**config.mk**
```make
export PLATFORM = ihp-sg13g2
export DESIGN_NAME = alu_iter_unit
export DESIGN_NICKNAME = d
export VERILOG_FILES = /design/src/rtl/alu_iter_pkg.sv /design/src/rtl/alu_iter_unit.sv
export SDC_FILE = /design/constraint.sdc
export NUM_CORES = 1
export LEC_CHECK = 0
export BUFFER_PORTS_ARGS = -buffer_cell sg13g2_buf_2
export CAP_MARGIN = 15
export CORE_MARGIN = 24
export CORE_UTILIZATION = 60
export DETAILED_ROUTE_END_ITERATION = 6
export GPL_TIMING_DRIVEN = 0
export PLACE_DENSITY_LB_ADDON = 0.05
export REMOVE_ABC_BUFFERS = 1
export SLEW_MARGIN = 20
export SYNTH_ARGS = -nofsm -noshare
export SYNTH_HDL_FRONTEND = slang
export SYNTH_SLANG_ARGS = --single-unit
```
**constraint.sdc**
```tcl
create_clock -name clk_i -period 4.4 [get_ports clk_i]
set_input_delay 0.44 -clock clk_i [delete_from_list [all_inputs] [get_ports clk_i]]
set_output_delay 0.44 -clock clk_i [all_outputs]
set_load 0.02 [all_outputs]
```
**src/rtl/alu_iter_pkg.sv**
```systemverilog
// Decoded ALU operator encoding shared between the decoder and the execute stage.
package alu_iter_pkg;

   typedef enum logic [4:0] {
      ALU_ADD, ALU_SUB, ALU_XOR, ALU_OR, ALU_AND,
      ALU_SLL, ALU_SRL, ALU_SRA, ALU_SLT, ALU_SLTU,
      ALU_CLMUL, ALU_CLMULH, ALU_CLMULR,
      ALU_CPOP, ALU_CLZ, ALU_CTZ
   } alu_op_e;

endpackage

```
**src/rtl/alu_iter_unit.sv**
```systemverilog
// Bit-serial CLMUL/CPOP/CLZ/CTZ: 32/BITS_PER_CYCLE+1 cycles, ready_o low until the result is taken.
// Define ALU_ITER_EARLY_EXIT_EN to leave BUSY once the remaining operand bits cannot change the result.
module alu_iter_unit
   import alu_iter_pkg::*;
#(
   parameter int BITS_PER_CYCLE = 4,
   parameter bit RV32B          = 1'b1
) (
   input  logic        clk_i,
   input  logic        rst_i,
   input  logic        valid_i,
   output logic        ready_o,
   input  alu_op_e     alu_operator_i,
   input  logic [31:0] op_a_i,
   input  logic [31:0] op_b_i,
   input  logic        kill_i,
   output logic        result_valid_o,
   input  logic        result_ready_i,
   output logic [31:0] result_o,
   output logic        illegal_o
);

   localparam int ITERS = 32 / BITS_PER_CYCLE;
   localparam int CW    = $clog2(ITERS) + 1;

   typedef enum logic [1:0] {IDLE, BUSY, DONE} state_e;

   state_e          state_q, state_d;
   alu_op_e         op_q;
   logic [31:0]     a_q, b_q, a_in, final_res, result_q;
   logic [63:0]     acc_q, acc_d;
   logic            found_q, found_d, illegal_q;
   logic [CW-1:0]   cnt_q;
   logic [5:0]      idx;
   logic            supported, last_iter, early_exit, finish;

   assign supported = RV32B && (alu_operator_i inside
      {ALU_CLMUL, ALU_CLMULH, ALU_CLMULR, ALU_CPOP, ALU_CLZ, ALU_CTZ});

   // CLZ latches A bit-reversed so it shares the ascending CTZ scan.
   always_comb begin
      a_in = op_a_i;
      if (alu_operator_i == ALU_CLZ) begin
         for (int k = 0; k < 32; k++) a_in[k] = op_a_i[31-k];
      end
   end

   always_comb begin
      acc_d   = acc_q;
      found_d = found_q;
      idx     = '0;
      for (int j = 0; j < BITS_PER_CYCLE; j++) begin
         idx = 6'(int'(cnt_q) * BITS_PER_CYCLE + j);
         case (op_q)
            ALU_CLMUL, ALU_CLMULH, ALU_CLMULR: begin
               if (b_q[idx[4:0]]) acc_d = acc_d ^ ({32'b0, a_q} << idx);
            end
            ALU_CPOP: acc_d = acc_d + 64'(a_q[idx[4:0]]);
            default: begin
               if (!found_d && a_q[idx[4:0]]) begin
                  acc_d   = 64'(idx);
                  found_d = 1'b1;
               end
            end
         endcase
      end
   end

   assign last_iter = (cnt_q == CW'(ITERS - 1));

`ifdef ALU_ITER_EARLY_EXIT_EN
   logic [31:0] rem_mask;
   always_comb begin
      rem_mask = 32'hFFFF_FFFF << 7'((int'(cnt_q) + 1) * BITS_PER_CYCLE);
      case (op_q)
         ALU_CLMUL, ALU_CLMULH, ALU_CLMULR: early_exit = ((b_q & rem_mask) == '0);
         ALU_CPOP:                          early_exit = ((a_q & rem_mask) == '0);
         default:                           early_exit = found_d;
      endcase
   end
`else
   assign early_exit = 1'b0;
`endif

   assign finish = last_iter || early_exit;

   always_comb begin
      case (op_q)
         ALU_CLMUL:  final_res = acc_d[31:0];
         ALU_CLMULH: final_res = acc_d[63:32];
         ALU_CLMULR: final_res = acc_d[62:31];
         ALU_CPOP:   final_res = acc_d[31:0];
         default:    final_res = found_d ? acc_d[31:0] : 32'd32;
      endcase
   end

   always_ff @(posedge clk_i) begin
      if (rst_i) state_q <= IDLE;
      else       state_q <= state_d;
   end

   always_comb begin
      state_d        = state_q;
      ready_o        = 1'b0;
      result_valid_o = 1'b0;
      case (state_q)
         IDLE: begin
            ready_o = 1'b1;
            if (valid_i) state_d = supported ? BUSY : DONE;
         end
         BUSY: if (finish) state_d = DONE;
         DONE: begin
            result_valid_o = 1'b1;
            if (result_ready_i) state_d = IDLE;
         end
         default: state_d = IDLE;
      endcase
      if (kill_i) state_d = IDLE;
   end

   always_ff @(posedge clk_i) begin
      if (rst_i) begin
         op_q      <= ALU_ADD;
         a_q       <= '0;
         b_q       <= '0;
         acc_q     <= '0;
         found_q   <= 1'b0;
         cnt_q     <= '0;
         result_q  <= '0;
         illegal_q <= 1'b0;
      end else if (!kill_i) begin
         if (state_q == IDLE && valid_i) begin
            if (supported) begin
               op_q      <= alu_operator_i;
               a_q       <= a_in;
               b_q       <= op_b_i;
               acc_q     <= '0;
               found_q   <= 1'b0;
               cnt_q     <= '0;
               illegal_q <= 1'b0;
            end else begin
               result_q  <= '0;
               illegal_q <= 1'b1;
            end
         end else if (state_q == BUSY) begin
            acc_q   <= acc_d;
            found_q <= found_d;
            cnt_q   <= cnt_q + CW'(1);
            if (finish) result_q <= final_res;
         end
      end
   end

   assign result_o  = result_q;
   assign illegal_o = illegal_q;

endmodule

```
; After elaboration in Yosys (flattened, before gate mapping)
; Index checks and enable logic that the tools add are counted.
[totals]
ff_bits = 173
out_inout_bits = 35
[classes]
bitwise_logic = 5
addsub = 8
n_shift = 4
n_reduce_logical = 22
n_eq_ne = 18
mux = 60
order_cmp = 4
[op_table]
columns = op, count
row1 = two-way mux 64 bit, 11
row2 = one-hot mux 64 bit (2 select lines), 4
row3 = adder 64 x 1 -> 64 bit, 4
row4 = << shifter 32 x 6 -> 64 bit, 4
row5 = bitwise XOR 64 bit, 4
row6 = two-way mux 32 bit, 6
row7 = one-hot mux 32 bit (3 select lines), 1
row8 = "== test 5 x 4 -> 1 bit, second input constant", 10
row9 = binary-select mux 1 bit (select 5 bit), 6
row10 = "< comparator 5 x 6 -> 1 bit, second input constant", 4
row11 = two-way mux 1 bit, 22
row12 = "adder 6 x 2 -> 6 bit, second input constant", 2
row13 = two-way mux 4 bit, 3
row14 = "inequality test 2 bit, second input constant", 5
row15 = AND reduction 3 bit, 3
row16 = two-way mux 2 bit, 4
row17 = "adder 6 x 1 -> 6 bit, second input constant", 1
row18 = binary-select mux 1 bit (select 3 bit), 2
row19 = one-hot mux 2 bit (3 select lines), 1
row20 = nonzero test 6 bit, 1
row21 = logical AND 1 bit, 5
row22 = "adder 4 x 1 -> 4 bit, second input constant", 1
row23 = "== test 4 x 3 -> 1 bit, second input constant", 1
row24 = logical NOT 1 bit, 4
row25 = other kinds (10), 12

; Logic depth before layout (Yosys ltp)
; Gate-level depths: netlist of the first run.
[logic_depth]
depth_word = 22
mapped_depth = 39
depth_no_buf = 20

; Worst setup path after synthesis of the first run
; Ideal clock, no wire load.
[synth_timing]
path_type = register -> register
start = register cnt_q[1]
end = register acc_q[59]
setup_ns = 0.126
path_slack_ns = 0.083
period_less_slack_ns = 4.317
stages_incl_launch_ff = 34
arrival_ns = 4.191
cell_sequence = dfrbpq_1 > buf_8 > mux2_1 > a22oi_1 > buf_4 > nand3_1 > buf_8 > a21oi_2 > buf_8 > a221oi_1 > buf_2 > a221oi_1 > buf_2 > and4_1 > buf_2 > nand3_1 > buf_2 > nor4_1 > mux2_1 > buf_1 > a221oi_1 > buf_2 > nand4_1 > nor4_1 > mux2_1 > o21ai_1 > buf_1 > and4_1 > nand4_1 > buf_4 > nor3_2 > buf_8 > mux2_1 > a21oi_1
[synth_via]
elab_chain_cells = 19
elab_cells_between_ends = 58
classes_between = add/sub: 7 / shift: 4 / mux: 36 / bitwise: 4 / reduce/logical: 7
[synth_rtl]
columns = item, line_no
row1 = start: declaration, alu_iter_unit.sv:33  ; logic [CW-1:0] cnt_q;
row2 = start signal: assignment, alu_iter_unit.sv:148  ; cnt_q <= cnt_q + CW'(1);
row3 = "parallel branches: the longest is 16 deep, another holds adder 64 x 1 -> 64 bit", n/a
row4 = one-hot mux 64 bit (2 select lines) (*), alu_iter_unit.sv:54  ; case (op_q)
row5 = two-way mux 64 bit (*), alu_iter_unit.sv:145  ; end else if (state_q == BUSY) begin
row6 = two-way mux 64 bit (*), alu_iter_unit.sv:132  ; if (state_q == IDLE && valid_i) begin
row7 = end signal: assignment, alu_iter_unit.sv:126  ; acc_q <= '0;
row8 = end signal: assignment, alu_iter_unit.sv:137  ; acc_q <= '0;
row9 = end signal: assignment, alu_iter_unit.sv:146  ; acc_q <= acc_d;
row10 = end: declaration, alu_iter_unit.sv:31  ; logic [63:0] acc_q, acc_d;
; Mark *: on every way between the ends. The select of a mux whose other input is x is not followed.
; A chain may end at the register's enable or synchronous reset.

; Worst setup path after layout of the first run
; Same ends and word-level chain as after synthesis.

==> results of run 1 <==
-- cell usage after synthesis (all sizes together) (56+ instances only) --
cell type / number / area share, %
nand2b: 75 / 1.3
and3: 68 / 1.6
and4: 56 / 1.5
and2: 144 / 2.4
buf: 815 / 14
nor4: 92 / 2.4
nand2: 539 / 7.4
nor2: 395 / 5.4
a22oi: 158 / 3.2
xor2: 76 / 2.1
a221oi: 146 / 4.0
o21ai: 321 / 5.4
mux2: 156 / 5.3
a21o: 103 / 2.4
a21oi: 340 / 5.8
dfrbpq: 173 / 16
nor3: 155 / 2.8
xnor2: 147 / 4.0
inv: 100 / 1.0
nand3: 214 / 3.6
nand4: 118 / 2.4
-- what timing repair did --
item,in CTS,in global routing
pin swaps,274,172
setup buffers,521,189
resized for setup,488,162
hold buffers,0,0
endpoints found under the setup margin,95,89
hold endpoints to repair,0,0
-- layout make-up --
cell class / count / area, um^2 / share of cell area (%)
repair buffers: 1195 / 12100 / 19.4
multi-input cells: 3517 / 37700 / 60.4
clock inverters: 13 / 70.8 / 0.113
tie cells: 173 / 1260 / 2.01
inverters: 100 / 577 / 0.924
clock buffers: 49 / 2220 / 3.56
flip-flops and latches: 173 / 8490 / 13.6
-- flip-flops by register name, summed over array words and instances (netlist names) --
signal and count:
found_q 1, a_q 32, state_q 2, op_q 5, cnt_q 4, illegal_o 1
result_o 32, b_q 32, acc_q 64
-- layer usage --
layer / wire [um] / part of all wire [%]
Metal4: 36500 / 18
Metal3: 90100 / 44
Metal5: 5630 / 2.8
Metal2: 70700 / 35
-- worst paths after layout --
path | start | to | slack (ns) | cells after the start
max | cnt_q[1]$_SDFFE_PP0P_ | acc_q[59]$_SDFFE_PP0P_ | -1.08 | 34
min | b_q[8]$_SDFFE_PP0P_ | b_q[8]$_SDFFE_PP0P_ | 0.29 | 2
max reg2reg | cnt_q[1]$_SDFFE_PP0P_ | acc_q[59]$_SDFFE_PP0P_ | -1.08 | 34
min reg2reg | b_q[8]$_SDFFE_PP0P_ | b_q[8]$_SDFFE_PP0P_ | 0.29 | 2
-- worst reg2reg max path: cells and delay by family, from the launching register on --
family                 cells  stage delay, ns
flip-flops                 1            0.22
AO/OA/AOI/OAI              5            0.63
buffers and inverters     14            1.66
multiplexers               2            0.32
AND/OR/NAND/NOR           13            2.51
-- report_power, final --
part | switching [W] | internal [W]
registers | 0.0000325 | 0.00219
logic | 0.000351 | 0.000174
clock network | 0.000729 | 0.00162
total | 0.00111 | 0.00398
-- metrics by stage --
step,hold WS (ns),total power [W]
finish,0.293,0.00510
CTS,0.219,0.00503
detailed placement,0.292,0.00266
floorplan,0.271,0.00244
global route,0.211,0.00517
global placement,0.287,0.00263
-- logic make-up after synthesis --
group | Yosys count
xor gates and xnor gates | 223
AOI/OAI and AO/OA | 1068
muxes | 178
DFF | 173
and+or+nand+nor | 2048
buffers and inverters | 915
other | 1
-- cell usage in the layout, fill, tap and decap left out, types with 27 or more instances in the layout --
cell | Yosys | final
buf_1 | 475 | 727
nand2_1 | 533 | 502
nor2_1 | 390 | 375
o21ai_1 | 321 | 321
a21oi_1 | 333 | 283
buf_2 | 198 | 271
nand3_1 | 214 | 214
tiehi | 1 | 173
dfrbpq_1 | 173 | 167
a22oi_1 | 158 | 158
mux2_1 | 156 | 148
xnor2_1 | 147 | 147
a221oi_1 | 146 | 146
and2_1 | 144 | 134
nor3_1 | 141 | 125
nand4_1 | 118 | 118
inv_1 | 98 | 110
buf_8 | 42 | 100
a21o_1 | 103 | 97
buf_4 | 98 | 78
xor2_1 | 76 | 76
nand2b_1 | 75 | 74
buf_16 | 2 | 68
a21oi_2 | 7 | 57
and3_1 | 65 | 55
nor4_2 | 24 | 53
or2_1 | 48 | 45
and4_1 | 56 | 44
nor4_1 | 68 | 39
nor2b_1 | 46 | 37
nand2_2 | 6 | 37
or4_1 | 36 | 35
nand3b_1 | 31 | 31
nor3_2 | 14 | 30
or3_1 | 30 | 27
==> flow_metrics.tcl, run 1 <==
set metrics [dict create \
    path_clk_slew_ns 0.02 \
    io_buffers 108 \
    synth-xor-area-share_pct 6.05 \
    critical-path-max-stage-delay_ns 0.33 \
    start_kind "register" \
    status "complete, but fails checks" \
    die_y_um 347 \
    maxSlewHeadroom_pct 71.9 \
    metal3_usage_pct 34.1 \
    dp_hpwl_um 151000 \
    required_ns 4.58 \
    fin_worst_skew_ns 0.0310 \
    drive_above_1_share_pct 15.1 \
    worst_hold_path_type "reg2reg" \
    yosysSeqAreaShare_pct 15.8 \
    well_tap_count 0 \
    drtIter0Drc 5044 \
    setup_slack_ns -1.08 \
    clock_path_buffers 3 \
    grt_max_degree 17 \
    clock_latency_ns 0.32 \
    synth-main-ff-cell "dfrbpq_1" \
    leakage_nw 1990 \
    synth-seq-cells 173 \
    grt_pass1_vias 35300 \
    worstSetupEndpointType "register" \
    synth_warnings 1 \
    syn_area_mm2 0.0535 \
    cts_tree "done" \
    ant_nets 0 \
    period_share_pct 125 \
    power_density_mw_per_mm2 81.7 \
    cp_slowest_cell "or4_1" \
    start_util_pct 60.8 \
    grt_pass1_wl_um 279000 \
    die_x_um 347 \
    syn_inst 4606 \
    root_buffer "buf_16" \
    top_usage_layer "Metal2" \
    cp_common_cell "buf_2" \
    min_period_ns 5.48 \
    stdcell_area_mm2 0.0624 \
    rows 78 \
    diodes 0 \
    stdcell_count 5220 \
    critical_path.max_fanout 8 \
    core_mm2 0.0880 \
    synth-compound-area-share_pct 20.9 \
    grt_util_metal4_pct 6.05 \
    cp.buffers_inverters 14 \
    grt.metal2_usage_pct 42.0 \
    clock_sink_count 173 \
    dp_cells 4556 \
    place_area_mm2 0.0515 \
    drv_fanout 1 \
    rsz0062_at_grt "true" \
    synthDistinctLibCells 40 \
    peakVddDrop_mv 3.64 \
    drc_errors 0 \
    setup_viol 86 \
    io_pins 109 \
    final_core_util_pct 70.9 \
    synth.area.mux_share_pct 6.86 \
    routabilityCongestion 0.600 \
    crit_type "reg2reg" \
    area_delta_synth_final_pct 16.6 \
    max_freq_mhz 182 \
    hold_viol_final 0 \
    globalRouteOverflowTotal 0 \
    antenna_found_initial 1 \
    final-max-slew-violation-count 0 \
    drt-vias-per-instance 7.61 \
    fillers 4401 \
    synth_comb_area_leader "simple AND/OR/NAND/NOR gates" \
    pre_cts_ws_ns -5.12 \
    violations "fanout limit, setup timing" \
    grt_usage_pct 20.5 \
    tightestPinTransition_ns 0.705 \
    cp.arrival_ns 5.66 \
    wire_per_inst_um 38.9 \
    numCtsBuffers 49 \
    die-area_mm2 0.120 \
    num_vias 39700 \
    setup_tns_ns -63.15 \
    drt_pre_antenna_iters 5 \
    postSynthAreaPerCell_um2 11.6 \
    htree_levels 5 \
    path_delay_family "simple AND/OR/NAND/NOR gates" \
    routed_wl_um 203000 \
    synthSimpleGateAreaFrac_pct 34.8 \
    cap_violations 0 \
    final_net_count 5283 \
]
No activity file was read; power rests on OpenSTA's default activity.
==> run 2, diff against run 1 <==
--- a/config.mk
+++ b/config.mk
@@ -7,12 +7,10 @@
 export LEC_CHECK = 0
 export BUFFER_PORTS_ARGS = -buffer_cell sg13g2_buf_2
 export CAP_MARGIN = 15
-export CORE_MARGIN = 24
 export CORE_UTILIZATION = 60
 export DETAILED_ROUTE_END_ITERATION = 6
 export GPL_TIMING_DRIVEN = 0
 export PLACE_DENSITY_LB_ADDON = 0.05
-export REMOVE_ABC_BUFFERS = 1
 export SLEW_MARGIN = 20
 export SYNTH_ARGS = -nofsm -noshare
 export SYNTH_HDL_FRONTEND = slang
==> run 2 against run 1 <==
Net effect: the flow still finishes with violations (fanout limit, setup timing); sequential share of layout area shrank 1.8 points; cell count is 11% higher; count of clock-buffer cells in the layout did not move; combinational power grew 13%; die area is 7.4% lower; routed wire length is 22% higher; design area is 15% higher; flip-flop and latch count did not move; non-clock buffer count grew 573.
==> flow_metrics.tcl, run 2 (synthesis results as in run 1) <==
set metrics [dict create \
    final-max-slew-violation-count 0 \
    pwr-share-seq_pct 43.4 \
    power_frac_comb_pct 11.7 \
    swShare_pct 20.7 \
    min_from "b_q[23]$_SDFFE_PP0P_" \
    core_mm2 0.0879 \
    num_vias 45100 \
    status "complete, but fails checks" \
    clock_latency_ns 0.30 \
    p_clk_share_pct 44.8 \
    power_density_mw_per_mm2 70.4 \
    min_period_ns 5.65 \
    power.total_w 0.00506 \
    setup_viol 94 \
    grt_max_degree 17 \
    die-area_mm2 0.111 \
    r2r_start "cnt_q[1]$_SDFFE_PP0P_" \
    cp_common_cell "buf_8" \
    period_share_pct 129 \
    leakage_nw 1680 \
    mostFrequentLayoutCells "buf_1 (953), nand2_1 (491), buf_2 (406)" \
    final_net_count 5856 \
    cts_tree "done" \
    die_y_um 334 \
    grt_usage_pct 27.3 \
    violations "fanout limit, setup timing" \
    drtIter0Drc 7163 \
    setup_tns_ns -84.91 \
    cp_slowest_cell "nor3_1" \
    postCtsHoldBufs 0 \
    largest_register "acc_q" \
    worst_hold_path_type "reg2reg" \
    htree_levels 5 \
    grt_pass1_wl_um 335000 \
    die_x_um 334 \
    peakVddDrop_mv 7.97 \
    setup_slack_ns -1.25 \
    rows 78 \
    wire_per_inst_um 42.6 \
    max_freq_mhz 177 \
    drt-vias-per-instance 7.78 \
    layout_commonest_cell "buf_1" \
    routabilityCongestion 0.712 \
    well_tap_count 0 \
    drc_errors 0 \
    largest_reg_flops 64 \
    io_buffers 105 \
    fin_worst_skew_ns 0.00818 \
    switchingPower_w 0.00105 \
    rsz0062_at_grt "true" \
    drt_pre_antenna_iters 6 \
    grt_pass1_vias 39900 \
    numCtsBuffers 49 \
    critical-path-max-stage-delay_ns 0.40 \
    maxSlewHeadroom_pct 67.5 \
    start_util_pct 60.9 \
    tightestPinTransition_ns 0.815 \
    antenna_found_initial 1 \
    worstSetupEndpointType "register" \
    root_buffer "buf_16" \
    p_int_w 0.00401 \
    hold_viol_final 0 \
    start_kind "register" \
    clock_path_buffers 3 \
    cap_violations 0 \
    critical_path.max_fanout 8 \
    dp_hpwl_um 184000 \
    crit_type "reg2reg" \
    area_delta_synth_final_pct 34.4 \
    crit_path_start "cnt_q[1]$_SDFFE_PP0P_" \
    ant_nets 0 \
    globalRouteOverflowTotal 0 \
    diodes 0 \
    cp.arrival_ns 5.79 \
    drv_fanout 1 \
    io_pins 109 \
    drive_above_1_share_pct 19.6 \
    required_ns 4.54 \
    routed_wl_um 247000 \
    clock_sink_count 173 \
    path_clk_slew_ns 0.02 \
]
==> run 2: changes by cell type in the layout (fill, tap and decap cells not counted), sizes merged <==
cell	previous run	this run
buf	1244	1817
==> run 2: per-stage QoR <==
stage,cell area [um^2],hold WS (ns),util [%],std cells,worst slack [ns]
final,71900,0.295,81.8,5793,-1.25
after global routing,71900,0.271,81.8,5793,-1.23
after CTS,70200,0.272,79.9,5669,-0.796
after detailed placement,57900,0.291,65.9,5186,-6.06
after global placement,55700,0.286,63.4,4883,-1.46
after floorplan,54800,0.275,-,4778,0.0831
==> run 2: area by class of cell <==
class,count,area (um^2)
Multi-Input combinational cell,3517,37800
Sequential cell,173,8490
Inverter,100,548
Timing Repair Buffer,1007,12300
Fill cell,3455,16000
Buffer,761,9200
Clock inverter,13,70.8
Tie cell,173,1260
Clock buffer,49,2220
==> run 2: power by group through the flow <==
| stage | Sequential [W] | Clock (W) | Combinational, W |
|---|---|---|---|
| 2_1_floorplan | 0.00222 | 0 | 0.000270 |
| 3_3_place_gp | 0.00221 | 0 | 0.000454 |
| 3_5_place_dp | 0.00221 | 0 | 0.000494 |
| 4_1_cts | 0.00220 | 0.00225 | 0.000546 |
| 5_1_grt | 0.00220 | 0.00233 | 0.000612 |
| 6_report | 0.00220 | 0.00227 | 0.000593 |
==> run 2: repair_timing <==
item,CTS,global route
setup buffers,469,172
pin swaps,304,206
endpoints found under the setup margin,96,95
gates resized for setup,927,134
==> run 2: routing by layer <==
metal / vias up / wire (um) / track usage [%]
Metal4: 1207 / 57900 / 13.1
Metal2: 19900 / 77400 / 53.8
Metal3: 5722 / 97800 / 41.5
Metal5: - / 13900 / 3.12
Metal1: 18300 / - / -
==> run 2: critical path: cells and delay by family, from the launching register on <==
family                 cells  cell delay (ns)
and+or+nand+nor           11             2.22
buffers and inverters     20             1.87
AOI/OAI and AO/OA          6             0.82
muxes                      2             0.38
DFF                        1             0.18
==> run 2: worst paths after layout <==
| path | end | slack, ns | depth (start not counted) |
|---|---|---|---|
| min | b_q[23]$_SDFFE_PP0P_ | 0.30 | 2 |
| max | result_o[19]$_SDFFE_PP0P_ | -1.25 | 39 |
| min reg2reg | b_q[23]$_SDFFE_PP0P_ | 0.30 | 2 |
| max reg2reg | result_o[19]$_SDFFE_PP0P_ | -1.25 | 39 |
